--- src/rtl/bus_xfer_ctrl_if.sv ---
// Command and strobe bundle between the bus-transfer controller and its environment.
// Handshake: a command transfers at any posedge where cmd_valid && cmd_ready; cmd_* may change afterwards.
interface bus_xfer_ctrl_if #(
  parameter int NREG = 4,
  parameter int DW   = 8,
  parameter int IW   = 2
);
  logic            cmd_valid;
  logic            cmd_ready;
  logic [1:0]      cmd_op;
  logic [IW-1:0]   cmd_src;
  logic [IW-1:0]   cmd_dst;
  logic [DW-1:0]   cmd_imm;
  logic [DW-1:0]   bus_in;
  logic [NREG-1:0] oa;
  logic [NREG-1:0] wa;
  logic            imm_oe;
  logic [DW-1:0]   bus_out;
  logic [DW-1:0]   rd_data;
  logic            rd_valid;
  logic            err;
  logic            busy;

  modport master (
    input  cmd_valid, cmd_op, cmd_src, cmd_dst, cmd_imm, bus_in,
    output cmd_ready, oa, wa, imm_oe, bus_out, rd_data, rd_valid, err, busy
  );

  modport slave (
    output cmd_valid, cmd_op, cmd_src, cmd_dst, cmd_imm, bus_in,
    input  cmd_ready, oa, wa, imm_oe, bus_out, rd_data, rd_valid, err, busy
  );
endinterface

--- src/rtl/bus_xfer_ctrl.sv ---
// Shared-bus transfer initiator: sequences one driver (register oa or immediate) per
// transfer through a settle cycle and a latch cycle, so the bus never has two drivers.
module bus_xfer_ctrl #(
  parameter int NREG = 4,
  parameter int DW   = 8,
  parameter int IW   = 2
) (
  input  logic               clk,
  input  logic               clr,
  bus_xfer_ctrl_if.master    bus,
  output logic [1:0]         state_o
);
  typedef enum logic [1:0] {
    S_IDLE  = 2'd0,
    S_DRIVE = 2'd1,
    S_LATCH = 2'd2
  } state_e;

  localparam logic [1:0]      OP_MOVE  = 2'b00;
  localparam logic [1:0]      OP_LOADI = 2'b01;
  localparam logic [1:0]      OP_READ  = 2'b10;
  localparam logic [IW:0]     NREG_L   = (IW+1)'(NREG);
  localparam logic [NREG-1:0] ONE      = {{(NREG-1){1'b0}}, 1'b1};

  state_e          state_q, state_d;
  logic [1:0]      op_q, op_d;
  logic [IW-1:0]   dst_q, dst_d;
  logic [NREG-1:0] oa_q, oa_d;
  logic [NREG-1:0] wa_q, wa_d;
  logic            imm_oe_q, imm_oe_d;
  logic [DW-1:0]   bus_out_q, bus_out_d;
  logic [DW-1:0]   rd_data_q, rd_data_d;
  logic            rd_valid_q, rd_valid_d;
  logic            err_q, err_d;
  logic            cmd_ready;
  logic            src_ok, dst_ok, legal;

  assign cmd_ready = (state_q == S_IDLE) && !clr;
  assign src_ok    = {1'b0, bus.cmd_src} < NREG_L;
  assign dst_ok    = {1'b0, bus.cmd_dst} < NREG_L;

  // Only the indices an opcode actually uses are range-checked.
  always_comb begin
    legal = 1'b0;
    case (bus.cmd_op)
      OP_MOVE:  legal = src_ok && dst_ok && (bus.cmd_src != bus.cmd_dst);
      OP_LOADI: legal = dst_ok;
      OP_READ:  legal = src_ok;
      default:  legal = 1'b0;
    endcase
  end

  always_comb begin
    state_d    = state_q;
    op_d       = op_q;
    dst_d      = dst_q;
    oa_d       = oa_q;
    wa_d       = wa_q;
    imm_oe_d   = imm_oe_q;
    bus_out_d  = bus_out_q;
    rd_data_d  = rd_data_q;
    rd_valid_d = 1'b0;
    err_d      = 1'b0;
    case (state_q)
      S_IDLE: begin
        if (bus.cmd_valid && cmd_ready) begin
          op_d  = bus.cmd_op;
          dst_d = bus.cmd_dst;
          if (!legal) begin
            err_d = 1'b1;
          end else begin
            state_d = S_DRIVE;
            if (bus.cmd_op == OP_LOADI) begin
              imm_oe_d  = 1'b1;
              bus_out_d = bus.cmd_imm;
            end else begin
              oa_d = ONE << bus.cmd_src;
            end
          end
        end
      end
      S_DRIVE: begin
        state_d = S_LATCH;
        if (op_q != OP_READ) wa_d = ONE << dst_q;
      end
      S_LATCH: begin
        state_d  = S_IDLE;
        oa_d     = '0;
        wa_d     = '0;
        imm_oe_d = 1'b0;
        if (op_q == OP_READ) begin
          rd_data_d  = bus.bus_in;
          rd_valid_d = 1'b1;
        end
      end
      default: begin
        state_d  = S_IDLE;
        oa_d     = '0;
        wa_d     = '0;
        imm_oe_d = 1'b0;
      end
    endcase
  end

  always_ff @(posedge clk) begin
    if (clr) begin
      state_q    <= S_IDLE;
      op_q       <= 2'b00;
      dst_q      <= '0;
      oa_q       <= '0;
      wa_q       <= '0;
      imm_oe_q   <= 1'b0;
      bus_out_q  <= '0;
      rd_data_q  <= '0;
      rd_valid_q <= 1'b0;
      err_q      <= 1'b0;
    end else begin
      state_q    <= state_d;
      op_q       <= op_d;
      dst_q      <= dst_d;
      oa_q       <= oa_d;
      wa_q       <= wa_d;
      imm_oe_q   <= imm_oe_d;
      bus_out_q  <= bus_out_d;
      rd_data_q  <= rd_data_d;
      rd_valid_q <= rd_valid_d;
      err_q      <= err_d;
    end
  end

  assign bus.cmd_ready = cmd_ready;
  assign bus.oa        = oa_q;
  assign bus.wa        = wa_q;
  assign bus.imm_oe    = imm_oe_q;
  assign bus.bus_out   = bus_out_q;
  assign bus.rd_data   = rd_data_q;
  assign bus.rd_valid  = rd_valid_q;
  assign bus.err       = err_q;
  assign bus.busy      = (state_q != S_IDLE);
  assign state_o       = state_q;
endmodule

--- src/flat_wrapper.sv ---
// flat-port wrapper written by rule: the top's interface ports become plain ports
module bus_xfer_ctrl_flat 
#(
  parameter int NREG = 4,
  parameter int DW   = 8,
  parameter int IW   = 2
)
  (clk, clr, state_o, bus_cmd_valid, bus_cmd_op, bus_cmd_src, bus_cmd_dst, bus_cmd_imm, bus_bus_in, bus_cmd_ready, bus_oa, bus_wa, bus_imm_oe, bus_bus_out, bus_rd_data, bus_rd_valid, bus_err, bus_busy);
  bus_xfer_ctrl_if #(.NREG(NREG), .DW(DW), .IW(IW)) bus_i ();
  input  logic clk;
  input  logic clr;
  output logic [1:0] state_o;
  input wire logic [$bits(bus_i.cmd_valid)-1:0] bus_cmd_valid;
  input wire logic [$bits(bus_i.cmd_op)-1:0] bus_cmd_op;
  input wire logic [$bits(bus_i.cmd_src)-1:0] bus_cmd_src;
  input wire logic [$bits(bus_i.cmd_dst)-1:0] bus_cmd_dst;
  input wire logic [$bits(bus_i.cmd_imm)-1:0] bus_cmd_imm;
  input wire logic [$bits(bus_i.bus_in)-1:0] bus_bus_in;
  output wire logic [$bits(bus_i.cmd_ready)-1:0] bus_cmd_ready;
  output wire logic [$bits(bus_i.oa)-1:0] bus_oa;
  output wire logic [$bits(bus_i.wa)-1:0] bus_wa;
  output wire logic [$bits(bus_i.imm_oe)-1:0] bus_imm_oe;
  output wire logic [$bits(bus_i.bus_out)-1:0] bus_bus_out;
  output wire logic [$bits(bus_i.rd_data)-1:0] bus_rd_data;
  output wire logic [$bits(bus_i.rd_valid)-1:0] bus_rd_valid;
  output wire logic [$bits(bus_i.err)-1:0] bus_err;
  output wire logic [$bits(bus_i.busy)-1:0] bus_busy;
  assign bus_i.cmd_valid = bus_cmd_valid;
  assign bus_i.cmd_op = bus_cmd_op;
  assign bus_i.cmd_src = bus_cmd_src;
  assign bus_i.cmd_dst = bus_cmd_dst;
  assign bus_i.cmd_imm = bus_cmd_imm;
  assign bus_i.bus_in = bus_bus_in;
  assign bus_cmd_ready = bus_i.cmd_ready;
  assign bus_oa = bus_i.oa;
  assign bus_wa = bus_i.wa;
  assign bus_imm_oe = bus_i.imm_oe;
  assign bus_bus_out = bus_i.bus_out;
  assign bus_rd_data = bus_i.rd_data;
  assign bus_rd_valid = bus_i.rd_valid;
  assign bus_err = bus_i.err;
  assign bus_busy = bus_i.busy;
  bus_xfer_ctrl #(.NREG(NREG), .DW(DW), .IW(IW)) u_core (.clk(clk), .clr(clr), .bus(bus_i), .state_o(state_o));
endmodule
--- config.mk ---
export PLATFORM = ihp-sg13g2
export DESIGN_NAME = bus_xfer_ctrl_flat
export DESIGN_NICKNAME = d
export VERILOG_FILES = /design/src/rtl/bus_xfer_ctrl_if.sv /design/src/rtl/bus_xfer_ctrl.sv /design/src/flat_wrapper.sv
export SDC_FILE = /design/constraint.sdc
export NUM_CORES = 1
export LEC_CHECK = 0
export BUFFER_PORTS_ARGS = -buffer_cell sg13g2_buf_4
export CAP_MARGIN = 20
export CORE_MARGIN = 35
export CORE_UTILIZATION = 30
export CTS_BUF_LIST = sg13g2_buf_4 sg13g2_buf_8
export DETAILED_ROUTE_END_ITERATION = 10
export PLACE_DENSITY = 0.62
export SYNTH_ARGS = -nofsm -noshare
export SYNTH_HDL_FRONTEND = slang
export SYNTH_SLANG_ARGS = --single-unit
--- constraint.sdc ---
create_clock -name clk -period 1.6 [get_ports clk]
set_input_delay 0.16 -clock clk [delete_from_list [all_inputs] [get_ports clk]]
set_output_delay 0.16 -clock clk [all_outputs]
set_load 0.01 [all_outputs]
After elaboration in Yosys (flattened, before gate mapping)

Index checks and enable logic that the tools add are counted.

Flip-flop bits (word level): 33
Bits of input ports: 25
Word-level logic and storage cells: 60

Equality and inequality tests: 12
Shift operators: 2
Multiplexer cells: 16
Bitwise logic cells: 4
Reductions and logical operators: 16

Operator list:

| cell                | number |
|---|---|
| $mux 4              | 4 |
| $pmux 4 s2          | 2 |
| $reduce_and 4->1    | 3 |
| $ne 2x2->1 const B  | 4 |
| $reduce_and 2->1    | 4 |
| $shl 1x2->4 const A | 2 |
| $eq 2x2->1 const B  | 3 |
| $mux 1              | 5 |
| $eq 2x1->1 const B  | 2 |
| $logic_not 2->1     | 2 |
| $mux 2              | 2 |
| $ne 2x1->1 const B  | 2 |
| $not 1->1           | 4 |
| $pmux 1 s2          | 2 |
| $pmux 2 s2          | 1 |
| $reduce_or 2->1     | 2 |
| $reduce_or 3->1     | 1 |
| $logic_and 1x1->1   | 2 |
| $ne 2x2->1          | 1 |
| $reduce_bool 2->1   | 1 |
| $logic_not 1->1     | 1 |

Longest topological paths before layout

Depth in word-level cells: 6
Depth in mapped cells: 5
Gate-level depth less buffers: 4

Worst setup path before layout

No wires, ideal clock.

Kind: flip-flop to flip-flop
Start: reg u_core.state_q[0], in the netlist u_core.state_o[0]
End: reg u_core.bus_out_q[0], in the netlist u_core.bus.bus_out[0]
Arrival time: 0.912 ns
Path slack: 0.564 ns
Cell stages (with the launch flop): 6
Buffers on the path: 1
Period minus slack after synthesis: 1.036 ns
Path through: dfrbpq_1 -> nor3_2 -> nand4_1 -> buf_4 -> mux2_1 -> nor2b_1

Longest elaborated chain between the ends: 4

RTL lines:

| element                           | line                 | source |
|---|---|---|
| from (decl)                       | bus_xfer_ctrl.sv:25  | `state_e state_q, state_d;` |
| from (signal assigned)            | bus_xfer_ctrl.sv:118 | `state_q <= state_d;` |
| $logic_not 2->1                   | bus_xfer_ctrl.sv:38  | `assign cmd_ready = (state_q == S_IDLE) && !clr;` |
| $logic_and 1x1->1                 | bus_xfer_ctrl.sv:38  |  |
| via bus_cmd_ready                 | flat_wrapper.sv:19   | `output wire logic [$bits(bus_i.cmd_ready)-1:0] bus_cmd_ready;` |
| $logic_and 1x1->1                 | bus_xfer_ctrl.sv:66  | `if (bus.cmd_valid && cmd_ready) begin` |
| $reduce_and 4->1 (no source line) | --                   |  |
| to (signal assigned)              | bus_xfer_ctrl.sv:124 | `bus_out_q <= bus_out_d;` |
| to (decl)                         | bus_xfer_ctrl.sv:31  | `logic [DW-1:0] bus_out_q, bus_out_d;` |

The timed path passes the listed nets, and every way through them passes these cells.
A chain may end at the register's enable or synchronous reset.

Worst setup path in the final report

Start: reg u_core.state_q[0], in the netlist u_core.state_o[0]
End: reg u_core.bus_out_q[4], in the netlist u_core.bus.bus_out[4]

Longest elaborated chain between the ends: 4

RTL lines:

| element                             | line |
|---|---|
| $logic_not 2->1 *                   | bus_xfer_ctrl.sv:38, bus_xfer_ctrl.sv:64 |
| $logic_and 1x1->1                   | bus_xfer_ctrl.sv:38 |
| $logic_and 1x1->1                   | bus_xfer_ctrl.sv:66 |
| $reduce_and 4->1 (no source line) * | -- |

Every way passes the cells marked *; elsewhere a longest branch is shown, timed or not.

==> out/qor.csv <==
metric,value,unit
post-DR vias/cell,4.684,
"Setup Fix Bufs, Post-CTS",0,
Buffers on Ports,55,
WP data required,1.70,ns
most used flip-flop cell after synthesis,dfrbpq_1,
final WL,6.217,mm
post-route cell area,0.003943,sq mm
Max Fclk,862.7,MHz
Max Slew Vio Count,0,
crit path capture type,register,
DR WL Metal3,2.721,mm
Slew HR,0.8713,
R2R depth,5,
total negative slack,0,ns
status,"complete, no violations",
Pint,0.001454,W
largest net degree at the start of global routing,9,
final hold viol count,0,
maximum VDD drop,0.003703,V
Metal4 wire length,34,microns
vias in the first global route,1313,
worst-margin pin slew,0.3227,ns
Core Area,0.008622,sq mm
most common library cells after synthesis,"33 x dfrbpq_1, 20 x nor2b_1, 18 x mux2_1",
combinational power share,0.086,
CTS tree,done,
P_sw,0.0002789,W
Yosys warnings,1,
Nets,264,
Die Wd,165.4,microns
static power due to leakage,316.0,nW
Total Routing Usage GR,0.03283,
dpl hpwl,5.186,mm
drt first-iter violations,47,
Final min period,1.159,ns
PostCTS Resize Cnt,0,
Clock power frac,0.246,
# Max-Cap Violations,0,
Reg2Reg Setup Slack,0.44,ns
CTS buffer count,9,
DP Worst Slack,0.4618,ns
final worst setup slack,0.4408,ns
DRC,0,
Syn Inst Count,138,
sequential share of the synthesized area,0.5920,
hold path depth,3,
wl on Metal2,3.461,mm
synth top area cells,"dfrbpq_1 59%, mux2_1 12%, nor2b_1 6.6%",
H-tree levels,3,
crit path kind,register to register,
FF-to-FF Start,u_core.state_o[0],
Clock Latency Late Sink,0.22,ns
n_diodes,0,
clock sink count,33,
Bufs on Longest Clock Path,2,
DR vias,1143,
library cells used by synthesis,24,
Crit path arrival time,1.25,ns
Routed Antenna Nets,0,
DP Area,0.003774,sq mm
final period utilization,0.7245,
hold worst-path end,u_core.bus.rd_data[6],
number of max-fanout violations in the final report,0,
share of cells above drive strength 1,0.2705,
DR WL/cell,25.48,microns
clock slew at the register clock pins of the worst setup and hold paths,0.04,ns
num ports,56,
critical-path maximum fanout,8,
most numerous cell in the Yosys netlist,dfrbpq_1,
hold wc startpoint,bus_bus_in[6],
grt ovf,0,
hold_buf cts,0,
Mapped Area,0.002731,sq mm
gpl congestion,0.5006,
final clock skew,0.004332,ns
initial core utilization,0.3167,
FP Rows,24,
first-pass GRT wire length,9.309,mm
initial antenna violation count,0,
Synth top area share,0.5920,
unrepaired setup endpoints after global routing,false,
clk root buf,buf_4,
Worst Hold Class,input pin to register,
Seq pwr share,0.669,
critical path startpoint category,register,
switching portion of total power,0.1609,
die height,165.4,microns
synthesis-to-finish area growth,44.39,%
drt pass-1 iters,4,
pwr dens,439.7,mW/mm^2
endpoints failing setup,0,
Synth area leader,dfrbpq_1,
# Taps,0,
Synth Register Bits,33,
worst r2r dst,u_core.bus.bus_out[4],
syn avg cell area,19.79,sq um
Die ar.,0.02736,sq mm
[kinds of logic after synthesis]
family / Yosys count / synth area share
AND/OR/NAND/NOR: 60 / 0.2007
flip-flops: 33 / 0.5920
multiplexers: 18 / 0.1196
AO/OA/AOI/OAI: 14 / 0.04781
buffers and inverters: 10 / 0.02658
XOR/XNOR: 2 / 0.01063
other: 1 / 0.002658
[routing by layer]
layer	global-route usage	vias up	share of wire
Metal1	-	656	-
Metal2	0.08445	483	0.56
Metal3	0.05051	4	0.44
Metal4	0	0	0.0055
Metal5	0	-	0
[critical path: stages (launching register included)]
cell and delay [ns]:
dfrbpq_1 0.25, nor3_2 0.13, nand4_1 0.17, buf_1 0.22, mux2_1 0.18, nor2b_1 0.08
[per-stage QoR]
step           utilization  hold slack [ns]  total power (W)  cells
2_1_floorplan            -           0.2658         0.001242    170
3_3_place_gp        0.4377           0.2969         0.001322    228
3_5_place_dp        0.4377           0.2986         0.001323    228
4_1_cts             0.4573          0.09344         0.001753    244
5_1_grt             0.4573          0.09118         0.001802    244
6_report            0.4573           0.1092         0.001733    244
[registers in the layout, indices dropped and copies added (netlist names)]
register	flops
u_core.bus.err	1
u_core.bus.wa	4
u_core.bus.oa	4
u_core.bus.rd_data	8
u_core.state_o	2
u_core.bus.imm_oe	1
u_core.dst_q	2
u_core.bus.bus_out	8
u_core.bus.rd_valid	1
u_core.op_q	2
[how the worst max path moves through the flow]
stage                            from               endpoint  slack (ns)  cells after the start
floorplan           u_core.state_o[0]  u_core.bus.bus_out[0]        0.56                      5
global placement    u_core.state_o[0]  u_core.bus.bus_out[1]        0.49                      5
detailed placement  u_core.state_o[0]  u_core.bus.bus_out[6]        0.46                      5
CTS                 u_core.state_o[0]  u_core.bus.bus_out[4]        0.44                      5
global route        u_core.state_o[0]  u_core.bus.bus_out[7]        0.34                      5
finish              u_core.state_o[0]  u_core.bus.bus_out[4]        0.44                      5
[power by group through the flow]
stage	clock, W	combinational [W]	sequential [W]
2_1_floorplan	0	0.0000690	0.00117
3_3_place_gp	0	0.000150	0.00117
3_5_place_dp	0	0.000151	0.00117
4_1_cts	0.000442	0.000151	0.00116
5_1_grt	0.000478	0.000164	0.00116
6_report	0.000426	0.000148	0.00116
[layout make-up]
cell class / instances / area, sq um
Timing Repair Buffer: 63 / 856.4
Clock inverter: 7 / 38.10
Multi-Input combinational cell: 94 / 1034
Clock buffer: 9 / 130.6
Inverter: 5 / 27.22
Fill cell: 526 / 4679
Tie cell: 33 / 239.5
Sequential cell: 33 / 1617
[placed cells by master, fill, tap and decap left out]
cell and count:
a21oi_1 10, a22oi_1 2, and2_1 4, and3_1 1
buf_1 8, buf_4 64, dfrbpq_1 33, inv_1 12
mux2_1 18, nand2_1 12, nand2b_1 10, nand3_1 1
nand3b_1 2, nand4_1 1, nor2_1 4, nor2b_1 20
nor3_1 1, nor3_2 2, o21ai_1 2, or2_1 1
or4_1 1, tiehi 33, xor2_1 2
Power figures use the tool's default switching activity.
